==> config.mk <==
export PLATFORM = ihp-sg13g2
export DESIGN_NAME = clock_supervisor
export DESIGN_NICKNAME = d
export VERILOG_FILES = /design/src/rtl/clock_supervisor.sv
export SDC_FILE = /design/constraint.sdc
export NUM_CORES = 1
export LEC_CHECK = 0
export BUFFER_PORTS_ARGS = -buffer_cell sg13g2_buf_4
export CORE_ASPECT_RATIO = 1.4
export CORE_MARGIN = 22
export CORE_UTILIZATION = 57
export CTS_CLUSTER_DIAMETER = 80
export DETAILED_ROUTE_END_ITERATION = 10
export PLACE_DENSITY = 0.79
export SYNTH_ARGS = -nofsm -noshare
export SYNTH_HDL_FRONTEND = slang
export SYNTH_SLANG_ARGS = --single-unit
==> constraint.sdc <==
create_clock -name clk -period 1.34 [get_ports clk]
set_clock_uncertainty 0.05 [all_clocks]
set_input_delay 0.268 -clock clk [delete_from_list [all_inputs] [get_ports clk]]
set_output_delay 0.268 -clock clk [all_outputs]
set_load 0.01 [all_outputs]
==> src/rtl/clock_supervisor.sv <==
`default_nettype none
//==============================================================================
// Module   : clock_supervisor
// Brief    : Supervises a DCM from the free-running reference clock. It pulses
//            the DCM reset, waits for LOCKED, requires a stable settle window
//            before releasing the system reset, and restarts the DCM on any
//            lock loss. Optional retry limit (CLOCK_SUPERVISOR_RETRY_LIMIT_EN)
//            parks the block in FAIL after MAX_RETRIES consecutive timeouts.
// Revision : 1.0 - initial release
//==============================================================================
module clock_supervisor #(
   parameter int DCM_RST_CYCLES = 16,
   parameter int LOCK_TIMEOUT   = 200000,
   parameter int SETTLE_CYCLES  = 2048,
   parameter int MAX_RETRIES    = 8
) (
   input  logic       clk,
   input  logic       rstn,
   input  logic       clk_locked,
   output logic       dcm_rstn,
   output logic       sys_rstn,
   output logic [7:0] lost_cnt,
   output logic [2:0] state_o,
   output logic       fail
);

   // Counter widths; a parameter of 1 still needs a 1-bit counter.
   localparam int RST_W = (DCM_RST_CYCLES > 1) ? $clog2(DCM_RST_CYCLES) : 1;
   localparam int TO_W  = (LOCK_TIMEOUT   > 1) ? $clog2(LOCK_TIMEOUT)   : 1;
   localparam int SET_W = (SETTLE_CYCLES  > 1) ? $clog2(SETTLE_CYCLES)  : 1;

   localparam logic [RST_W-1:0] RST_LAST = RST_W'(DCM_RST_CYCLES - 1);
   localparam logic [TO_W-1:0]  TO_LAST  = TO_W'(LOCK_TIMEOUT - 1);
   localparam logic [SET_W-1:0] SET_LAST = SET_W'(SETTLE_CYCLES - 1);

   typedef enum logic [2:0] {
      ST_DCMRST   = 3'd0,
      ST_WAITLOCK = 3'd1,
      ST_SETTLE   = 3'd2,
      ST_RUN      = 3'd3,
      ST_FAIL     = 3'd4
   } state_t;

   state_t           state_q,    state_d;
   logic [RST_W-1:0] rst_cnt_q,  rst_cnt_d;
   logic [TO_W-1:0]  to_cnt_q,   to_cnt_d;
   logic [SET_W-1:0] set_cnt_q,  set_cnt_d;
   logic [7:0]       lost_cnt_q, lost_cnt_d;
   logic             lock_meta_q;
   logic             lock_s_q;
   logic             w_timeout;
   logic             w_to_exp;
   logic [TO_W-1:0]  w_to_next;

`ifdef CLOCK_SUPERVISOR_RETRY_LIMIT_EN
   localparam int RTY_W = (MAX_RETRIES > 1) ? $clog2(MAX_RETRIES) : 1;
   localparam logic [RTY_W-1:0] RTY_LAST = RTY_W'(MAX_RETRIES - 1);
   logic [RTY_W-1:0] retry_q, retry_d;
`endif

   // Two-flop synchronizer for the asynchronous LOCKED input.
   always_ff @(posedge clk) begin
      if (!rstn) begin
         lock_meta_q <= 1'b0;
         lock_s_q    <= 1'b0;
      end else begin
         lock_meta_q <= clk_locked;
         lock_s_q    <= lock_meta_q;
      end
   end

   // The timeout counter measures time since DCM reset release; it runs
   // through both WAITLOCK and SETTLE and parks at its last value.
   assign w_to_exp  = (to_cnt_q == TO_LAST);
   assign w_to_next = w_to_exp ? to_cnt_q : to_cnt_q + 1'b1;

   // Next-state and counter logic.
   always_comb begin
      state_d    = state_q;
      rst_cnt_d  = rst_cnt_q;
      to_cnt_d   = to_cnt_q;
      set_cnt_d  = set_cnt_q;
      lost_cnt_d = lost_cnt_q;
      w_timeout  = 1'b0;
`ifdef CLOCK_SUPERVISOR_RETRY_LIMIT_EN
      retry_d    = retry_q;
`endif
      case (state_q)
         ST_DCMRST: begin
            to_cnt_d  = '0;
            set_cnt_d = '0;
            if (rst_cnt_q == RST_LAST) begin
               rst_cnt_d = '0;
               state_d   = ST_WAITLOCK;
            end else begin
               rst_cnt_d = rst_cnt_q + 1'b1;
            end
         end
         ST_WAITLOCK: begin
            to_cnt_d = w_to_next;
            if (lock_s_q) begin
               // Lock takes priority over a timeout in the same cycle.
               state_d   = ST_SETTLE;
               set_cnt_d = '0;
            end else if (w_to_exp) begin
               w_timeout = 1'b1;
            end
         end
         ST_SETTLE: begin
            to_cnt_d = w_to_next;
            if (lock_s_q) begin
               if (set_cnt_q == SET_LAST) begin
                  state_d = ST_RUN;
`ifdef CLOCK_SUPERVISOR_RETRY_LIMIT_EN
                  retry_d = '0;
`endif
               end else begin
                  set_cnt_d = set_cnt_q + 1'b1;
               end
            end else begin
               set_cnt_d = '0;
               // A drop after the deadline has passed counts as a timeout:
               // lock was never held stably within the allowed window.
               if (w_to_exp) begin
                  w_timeout = 1'b1;
               end else begin
                  state_d = ST_WAITLOCK;
               end
            end
         end
         ST_RUN: begin
            if (!lock_s_q) begin
               state_d = ST_DCMRST;
               if (lost_cnt_q != 8'hFF) begin
                  lost_cnt_d = lost_cnt_q + 8'd1;
               end
            end
         end
         ST_FAIL: begin
            state_d = ST_FAIL;
         end
         default: begin
            state_d = ST_DCMRST;
         end
      endcase

      if (w_timeout) begin
`ifdef CLOCK_SUPERVISOR_RETRY_LIMIT_EN
         if (retry_q == RTY_LAST) begin
            state_d = ST_FAIL;
         end else begin
            state_d = ST_DCMRST;
            retry_d = retry_q + 1'b1;
         end
`else
         state_d = ST_DCMRST;
`endif
      end
   end

   // State and counter registers.
   always_ff @(posedge clk) begin
      if (!rstn) begin
         state_q    <= ST_DCMRST;
         rst_cnt_q  <= '0;
         to_cnt_q   <= '0;
         set_cnt_q  <= '0;
         lost_cnt_q <= 8'd0;
      end else begin
         state_q    <= state_d;
         rst_cnt_q  <= rst_cnt_d;
         to_cnt_q   <= to_cnt_d;
         set_cnt_q  <= set_cnt_d;
         lost_cnt_q <= lost_cnt_d;
      end
   end

`ifdef CLOCK_SUPERVISOR_RETRY_LIMIT_EN
   // Consecutive-timeout counter.
   always_ff @(posedge clk) begin
      if (!rstn) begin
         retry_q <= '0;
      end else begin
         retry_q <= retry_d;
      end
   end

   assign fail = (state_q == ST_FAIL);
`else
   // MAX_RETRIES has no effect in this build; it is referenced here so the
   // parameter list stays identical across both builds.
   if (MAX_RETRIES < 1) begin : g_retry_cfg_ignored
   end

   assign fail = 1'b0;
`endif

   // Outputs are decoded from the state register only.
   assign dcm_rstn = (state_q != ST_DCMRST) && (state_q != ST_FAIL);
   assign sys_rstn = (state_q == ST_RUN);
   assign lost_cnt = lost_cnt_q;
   assign state_o  = state_q;

endmodule
`default_nettype wire

; Word-level counts from Yosys, hierarchy flattened
; Index checks and enable logic that the tools add are counted.
[word_totals]
regBits = 46
[classes]
add_sub_neg = 4
n_reduce_logical = 11
n_eq_ne = 16
n_mux = 17
n_bitwise = 2
[ops]
columns = cell, n
row1 = $pmux W18 S2, 1
row2 = $mux W11, 3
row3 = $pmux W11 S3, 1
row4 = $add A18 B1 Y18 const B, 1
row5 = $eq A18 B18 Y1 const B, 1
row6 = $mux W18, 1
row7 = $mux W3, 6
row8 = $pmux W3 S5, 1
row9 = $ne A3 B3 Y1 const B, 4
row10 = $add A11 B1 Y11 const B, 1
row11 = $eq A11 B11 Y1 const B, 1
row12 = $add A8 B1 Y8 const B, 1
row13 = $ne A2 B2 Y1 const B, 4
row14 = $ne A8 B8 Y1 const B, 1
row15 = $eq A3 B2 Y1 const B, 2
row16 = $reduce_and A3 Y1, 2
row17 = $reduce_bool A3 Y1, 2
row18 = $reduce_and A5 Y1, 1
row19 = $add A4 B1 Y4 const B, 1
row20 = $eq A4 B4 Y1 const B, 1
row21 = $mux W4, 1
row22 = $reduce_or A2 Y1, 2
row23 = $eq A3 B1 Y1 const B, 1
row24 = $eq A3 B3 Y1 const B, 1
row25 = other kinds (6), 9

; Longest topological paths before layout
; Gate-level depths: netlist (run 1).
[depth]
word_depth = 5
mapped_depth = 7
ltp_nobuf = 4

; Worst setup path after synthesis (run 1)
; OpenSTA, ideal clock, no wires.
[synth_timing]
kind = flip-flop to flip-flop
startpoint = reg state_q[1], in the netlist state_o[1]
endpoint = reg to_cnt_q[15]
required_ns = 1.168
path_slack_ns = 0.100
setup_time_ns = 0.122
arrival_ns = 1.068
synth_period_minus_slack_ns = 1.240
n_path_buf = 2
path_stages_with_launch = 7
cell_sequence = dfrbpq_1 -> buf_16 -> xnor2_1 -> or3_2 -> buf_8 -> nor4_2 -> mux2_1
[synth_between]
elab_chain_cells = 4
[synth_lines]
columns = element, line
row1 = "start, declared", 44  ; state_t state_q, state_d;
row2 = "start signal, assigned", 170  ; state_q <= state_d;
row3 = $eq A3 B2 Y1 / $eq A3 B1 Y1 (equally long branches), 88  ; case (state_q)
row4 = $reduce_or A2 Y1 (no line), -
row5 = $ne A2 B2 Y1 (no line) / $reduce_bool A2 Y1 (equally long branches), -
row6 = $reduce_and A2 Y1 (no line), -
row7 = "end signal, assigned", 172  ; to_cnt_q <= to_cnt_d;
row8 = "end, declared", 46  ; logic [TO_W-1:0] to_cnt_q, to_cnt_d;
; Parallel ways exist; a longest one is shown, timed or not.
; A chain may end at the register's enable or synchronous reset.

; Worst setup path in the final report (run 1)
[layout_timing]
startpoint = reg state_q[0], in the netlist state_o[0]
endpoint = out sys_rstn
[layout_between]
elab_chain_cells = 1
[layout_lines]
columns = element, line
row1 = $eq A3 B2 Y1, 200  ; assign sys_rstn = (state_q == ST_RUN);
row2 = "end, declared", 21  ; output logic sys_rstn,
; Every way passes these cells.

==> results of run 1 <==
-- routing by layer --
layer   global-route usage  up-vias
Metal3              0.0792       36
Metal5                   0        -
Metal4             0.00126        0
Metal2               0.166      937
Metal1                   -     1182
-- layout by cell type, fill, tap and decap left out, drive strengths merged, types with 2 or more instances in the layout --
cell and n:
a21oi 21, and2 12, and3 4, and4 2, buf 52, dfrbpq 46
inv 25, mux2 17, nand2 10, nand2b 8, nand3 11, nand3b 5
nand4 9, nor2 39, nor3 23, nor4 16, o21ai 14, or2 4
or3 4, or4 2, tiehi 46, xnor2 2, xor2 3
-- state kept, by name, summed over array words and instances, names as in the netlist --
| signal | cells |
|---|---|
| rst_cnt_q | 4 |
| set_cnt_q | 11 |
| state_o | 3 |
| lost_cnt | 8 |
| lock_meta_q | 1 |
| to_cnt_q | 18 |
| lock_s_q | 1 |
-- worst max-delay path, stage by stage, from the launching register on --
cell             delay [ns]
sg13g2_dfrbpq_1        0.20
sg13g2_buf_2           0.13
sg13g2_nand3b_1        0.13
sg13g2_buf_1           0.11
sg13g2_inv_1           0.05
sg13g2_buf_4           0.09
-- worst max path at each step --
| stage | cells after the start | slack (ns) | to | startpoint |
|---|---|---|---|---|
| after floorplan | 6 | 0.1 | to_cnt_q[15] | state_o[1] |
| after global placement | 5 | 0.14 | set_cnt_q[3] | lock_s_q |
| after detailed placement | 6 | 0.09 | lost_cnt[5] | state_o[0] |
| after CTS | 5 | 0.01 | sys_rstn | state_o[0] |
| after global routing | 5 | 0.002 | sys_rstn | state_o[0] |
| final | 5 | 0.08 | sys_rstn | state_o[0] |
-- stage by stage --
step | util | worst slack, ns | instances | power, mW
2_1_floorplan | - | 0.0999 | 339 | 1.92
3_3_place_gp | 0.656 | 0.137 | 368 | 1.93
3_5_place_dp | 0.656 | 0.0858 | 368 | 1.93
4_1_cts | 0.673 | 0.0147 | 379 | 2.47
5_1_grt | 0.674 | 0.00224 | 379 | 2.53
6_report | 0.674 | 0.0830 | 379 | 2.45
-- cells by family after synthesis --
kind of cell           count (synthesis)  synth area share
AO/OA/AOI/OAI                         37            0.0731
XOR/XNOR                               5            0.0154
buffers and inverters                 37            0.0620
flip-flops                            46             0.478
multiplexers                          17            0.0654
other                                  2           0.00308
AND/OR/NAND/NOR                      150             0.303
-- power by group through the flow --
stage / clock network (mW) / logic [mW] / registers [mW]
finish: 0.544 / 0.0397 / 1.87
CTS: 0.563 / 0.0376 / 1.87
global placement: 0 / 0.0365 / 1.89
detailed placement: 0 / 0.0375 / 1.89
global route: 0.613 / 0.0463 / 1.87
floorplan: 0 / 0.0295 / 1.89
-- layout make-up --
type | count | share of cell area
multi-input cells | 209 | 0.395
tie cells | 47 | 0.0626
repair buffers | 43 | 0.0793
inverters | 23 | 0.0230
clock buffers | 9 | 0.0240
flip-flops and latches | 46 | 0.414
clock inverters | 2 | 0.00200
-- timing repair --
action	4_1_cts	5_1_grt
hold endpoints to repair	0	0
gates resized for setup	0	2
setup endpoints to repair	0	4
==> metrics.csv, run 1 <==
metric;value;unit
run_status;finished clean;
post-cts-setup-buffer-count;0;
syn_area_per_cell;16.0;um^2
pwr-share-clk;0.222;
path_class;reg -> out;
avgViaCountPerCell;5.69;
powerDensity;450;nW/um^2
detail_route.wl_per_cell;19.4;um
clk_path_buf_depth;2;
final.setup.tns;0;ns
tritoncts;built;
synthTopCellsByArea;sg13g2_dfrbpq_1, sg13g2_mux2_1, sg13g2_nor2_1;
initial_utilization;0.584;
cell_count_after_synthesis;294;
synthFlopType;sg13g2_dfrbpq_1;
power.internal;2.12;mW
slew_headroom;0.884;
r2r.worst_path.cells;6;
dr.max_layer_used;Metal4;
drc;0;
synth.yosys.seq_area_share;0.478;
metal2_length;4390;um
fp-row-count;28;
vias;2155;
via_count_of_the_first_global_routing_pass;2115;
grt_antenna_before_repair;0;
max-cap-violations;0;
cts_sinks;46;
worstSetupStartpointType;register;
final.fill_count;415;
gr-usage-all-layers;0.0593;
synth.most_common_cell;sg13g2_dfrbpq_1;
ios;17;
fin_crit_sh;0.938;
number_of_drc_violations_after_detailed_routing_iteration_0;156;
die_w;121;um
detail-route-antenna-nets;0;
floorplan.core_area;8080;um^2
achievable_frequency;796;MHz
cts-hold-fix-buffers;0;
pin_count_of_the_biggest_net_entering_global_routing;9;
min_from;clk_locked;
first_pass_iters;4;
ff_latch_area;2250;um^2
placed_area;5300;um^2
min_path_cells;2;
worst-endpoint-arrival;0.94;ns
flow.area_growth_from_synthesis;15.6;%
yosys_warnings;1;
dieArea;18300;um^2
cts-buffers-inserted;9;
crit_path_end_kind;output port;
cts_root_buf;sg13g2_buf_4;
cp_max_fo;7;
min-delay-path-class;in -> reg;
die-height;152;um
ir_drop;3.46;mV
wl_metal4;179;um
min_period;1.26;ns
worst_skew_pair_later_pin_latency;0.23;ns
required_time_of_the_critical_path;1.02;ns
netSwitchingPower;0.328;mW
syn_area;4710;um^2
final-hold-violation-count;0;
area_of_the_multi_input_gates;2150;um^2
hold_slack;0.148;ns
htree_num_levels;3;
sw_frac_of_total;0.134;
place_congestion;0.470;
timing.final.setup_violations;0;
metal3WireLength;2770;um
synth_seq_cells;46;
post_synth_num_cell_types;34;
tapcell.inserted;0;
worstReg2RegEnd;lost_cnt[5];
sequential_power_share;0.762;
comb_power_share;0.016;
wire_length_of_the_first_global_routing_pass;12300;um
io_buffer_count;15;
synthTopCellsByCount;sg13g2_dfrbpq_1, sg13g2_nor2_1, sg13g2_inv_1, sg13g2_nor3_1, sg13g2_a21oi_1;
post-synth-top-area-fraction;0.478;
gr-total-overflow;0;
rsz0062_at_grt;false;
dp_hpwl;5710;um
clk_transition_reported_paths;0.05;ns
timing_worst_slew_pin_value;0.290;ns
n_antenna_cell;0;
reg2reg_from;state_o[0];
synth_area_leader;sg13g2_dfrbpq_1;
drv_fanout;0;
static-leakage-power;184;nW
rrSetupSlack;0.12;ns
whs_endpoint;lock_meta_q;
timing.final.max_slew_violations;0;
final_nets;382;
final_layout_size_suffix_gt1_frac;0.0844;
fin_area;5450;um^2
postRouteWirelength;7340;um
(Power assumes the default switching activity.)
==> inputs of run 2 (changes only) <==
CORE_UTILIZATION = 60   (was 57)
PLACE_DENSITY = 0.82   (was 0.79)
==> metrics.csv, run 2 (synthesized netlist as in run 1, its figures left out) <==
metric;value;unit;change
cp_max_fo;7;;unchanged
cts-hold-fix-buffers;0;;unchanged
dieArea;17700;um^2;-3.4%
sequential_power_share;0.759;;-0.003
largest_register;to_cnt_q;;
worst-endpoint-arrival;1.32;ns;+0.38 ns
finalCoreUtilization;0.719;;+0.0442
avgViaCountPerCell;5.79;;+1.9%
min-delay-path-class;in -> reg;;
fin_area;5460;um^2;+0.17%
fin_crit_sh;0.932;;-0.00576
drc;0;;unchanged
timing.final.setup_violations;0;;unchanged
die_w;119;um;-1.6%
instances_no_fill;380;;+0.26%
ios;17;;unchanged
crit_path_end_kind;register;;
path_class;reg -> reg;;
largest_register_ff_count;18;;unchanged
final_layout_size_suffix_gt1_frac;0.0816;;-0.00285
io_buffer_count;15;;unchanged
min_period;1.25;ns;-0.00771 ns
tritoncts;built;;
postRouteWirelength;7500;um;+2.2%
grt.metal2_usage;0.187;;+0.0208
cts_root_buf;sg13g2_buf_4;;
gr-usage-all-layers;0.0637;;+0.00443
hold_slack;0.134;ns;-0.0133 ns
detail_route.wl_per_cell;19.7;um;+1.9%
grt.busiest_layer;Metal2;;
n_antenna_cell;0;;unchanged
timing_worst_slew_pin_value;0.312;ns;+0.0225 ns
first_pass_iters;5;;+1
ir_drop;4.39;mV;+27%
clk_transition_reported_paths;0.05;ns;about the same
clk_path_buf_depth;2;;unchanged
detail-route-antenna-nets;0;;unchanged
required_time_of_the_critical_path;1.41;ns;+0.39 ns
place_congestion;0.467;;-0.57%
drv_fanout;0;;unchanged
tapcell.inserted;0;;unchanged
final_nets;383;;+0.26%
run_status;finished clean;;
grt_antenna_before_repair;0;;unchanged
pwr-share-clk;0.225;;+0.003
grt_use_metal3;0.0814;;+0.00221
cts-buffers-inserted;9;;unchanged
achievable_frequency;800;MHz;+0.62%
cts_sinks;46;;unchanged
timing.final.max_slew_violations;0;;unchanged
gr-total-overflow;0;;unchanged
dp_hpwl;5820;um;+1.9%
layout_common_cells;sg13g2_dfrbpq_1, sg13g2_tiehi, sg13g2_nor2_1;;
final.setup.tns;0;ns;unchanged
flow.area_growth_from_synthesis;15.7;%;
placed_area;5280;um^2;-0.34%
floorplan.core_area;7590;um^2;-6.0%
vias;2202;;+2.2%
via_count_of_the_first_global_routing_pass;2163;;+2.3%
power.internal;2.13;mW;about the same
fp-row-count;27;;-3.6%
placed_cells_incl_taps;366;;-0.54%
die-height;149;um;-1.8%
grt_util_metal4;0.00109;;-0.000175
comb_power_share;0.016;;about the same
htree_num_levels;3;;unchanged
max-cap-violations;0;;unchanged
worstSetupStartpointType;register;;
worst_skew_pair_later_pin_latency;0.23;ns;about the same
initial_utilization;0.621;;+0.0372
powerDensity;451;nW/um^2;+0.21%
pin_count_of_the_biggest_net_entering_global_routing;9;;unchanged
slew_headroom;0.875;;-0.00899
netSwitchingPower;0.337;mW;+2.8%
static-leakage-power;156;nW;-15%
wire_length_of_the_first_global_routing_pass;12600;um;+2.6%
final-hold-violation-count;0;;unchanged
number_of_drc_violations_after_detailed_routing_iteration_0;142;;-9.0%
sw_frac_of_total;0.137;;+0.00325
## run 2: cell count changes in the layout (fill, tap and decap cells not counted)
cell           previous run  this run
sg13g2_buf_1             25        28
sg13g2_buf_2              2         1
sg13g2_nor4_1            13        12
sg13g2_buf_4             25        24
sg13g2_nor4_2             3         4
## run 2: area by class of cell
type / count / area, um^2
clock buffers: 9 / 131
clock inverters: 2 / 10.9
fillers: 368 / 2140
inverters: 23 / 125
multi-input cells: 209 / 2160
flip-flops and latches: 46 / 2250
tie cells: 47 / 341
repair buffers: 44 / 430
## run 2: final timing paths
kind	from	endpoint	slack, ns	cells after the start
max reg2reg	state_o[1]	to_cnt_q[14]	0.09	5
min	clk_locked	lock_meta_q	0.13	2
max	state_o[1]	to_cnt_q[14]	0.09	5
min reg2reg	lock_meta_q	lock_s_q	0.24	1
## run 2: repair_timing
item	4_1_cts	5_1_grt
setup endpoints to repair	0	4
gates resized for setup	0	2
setup buffers	0	3
## run 2: routing by layer
layer	share of wire	wire, um	up-vias
Metal2	0.58	4370	951
Metal4	0.046	346	0
Metal5	0	0	-
Metal3	0.37	2780	70
Metal1	-	-	1181
## run 2: metrics by stage
stage,power [mW],setup slack [ns]
floorplan,1.92,0.0999
global placement,1.93,0.122
finish,2.46,0.0907
detailed placement,1.93,0.0915
CTS,2.48,0.0810
global route,2.54,-0.000461
## run 2: worst max-delay path, stage by stage, from the launching register on
cell and delay, ns:
sg13g2_dfrbpq_1 0.25, sg13g2_xnor2_1 0.13, sg13g2_or3_2 0.26, sg13g2_buf_1 0.13, sg13g2_nor3_1 0.13, sg13g2_mux2_1 0.19
## run 2: power groups by stage
| stage | clock (mW) | combinational (mW) | sequential [mW] |
|---|---|---|---|
| 6_report | 0.554 | 0.0397 | 1.87 |
| 5_1_grt | 0.621 | 0.0472 | 1.87 |
| 4_1_cts | 0.573 | 0.0374 | 1.87 |
| 3_5_place_dp | 0 | 0.0370 | 1.89 |
| 3_3_place_gp | 0 | 0.0367 | 1.89 |
| 2_1_floorplan | 0 | 0.0295 | 1.89 |
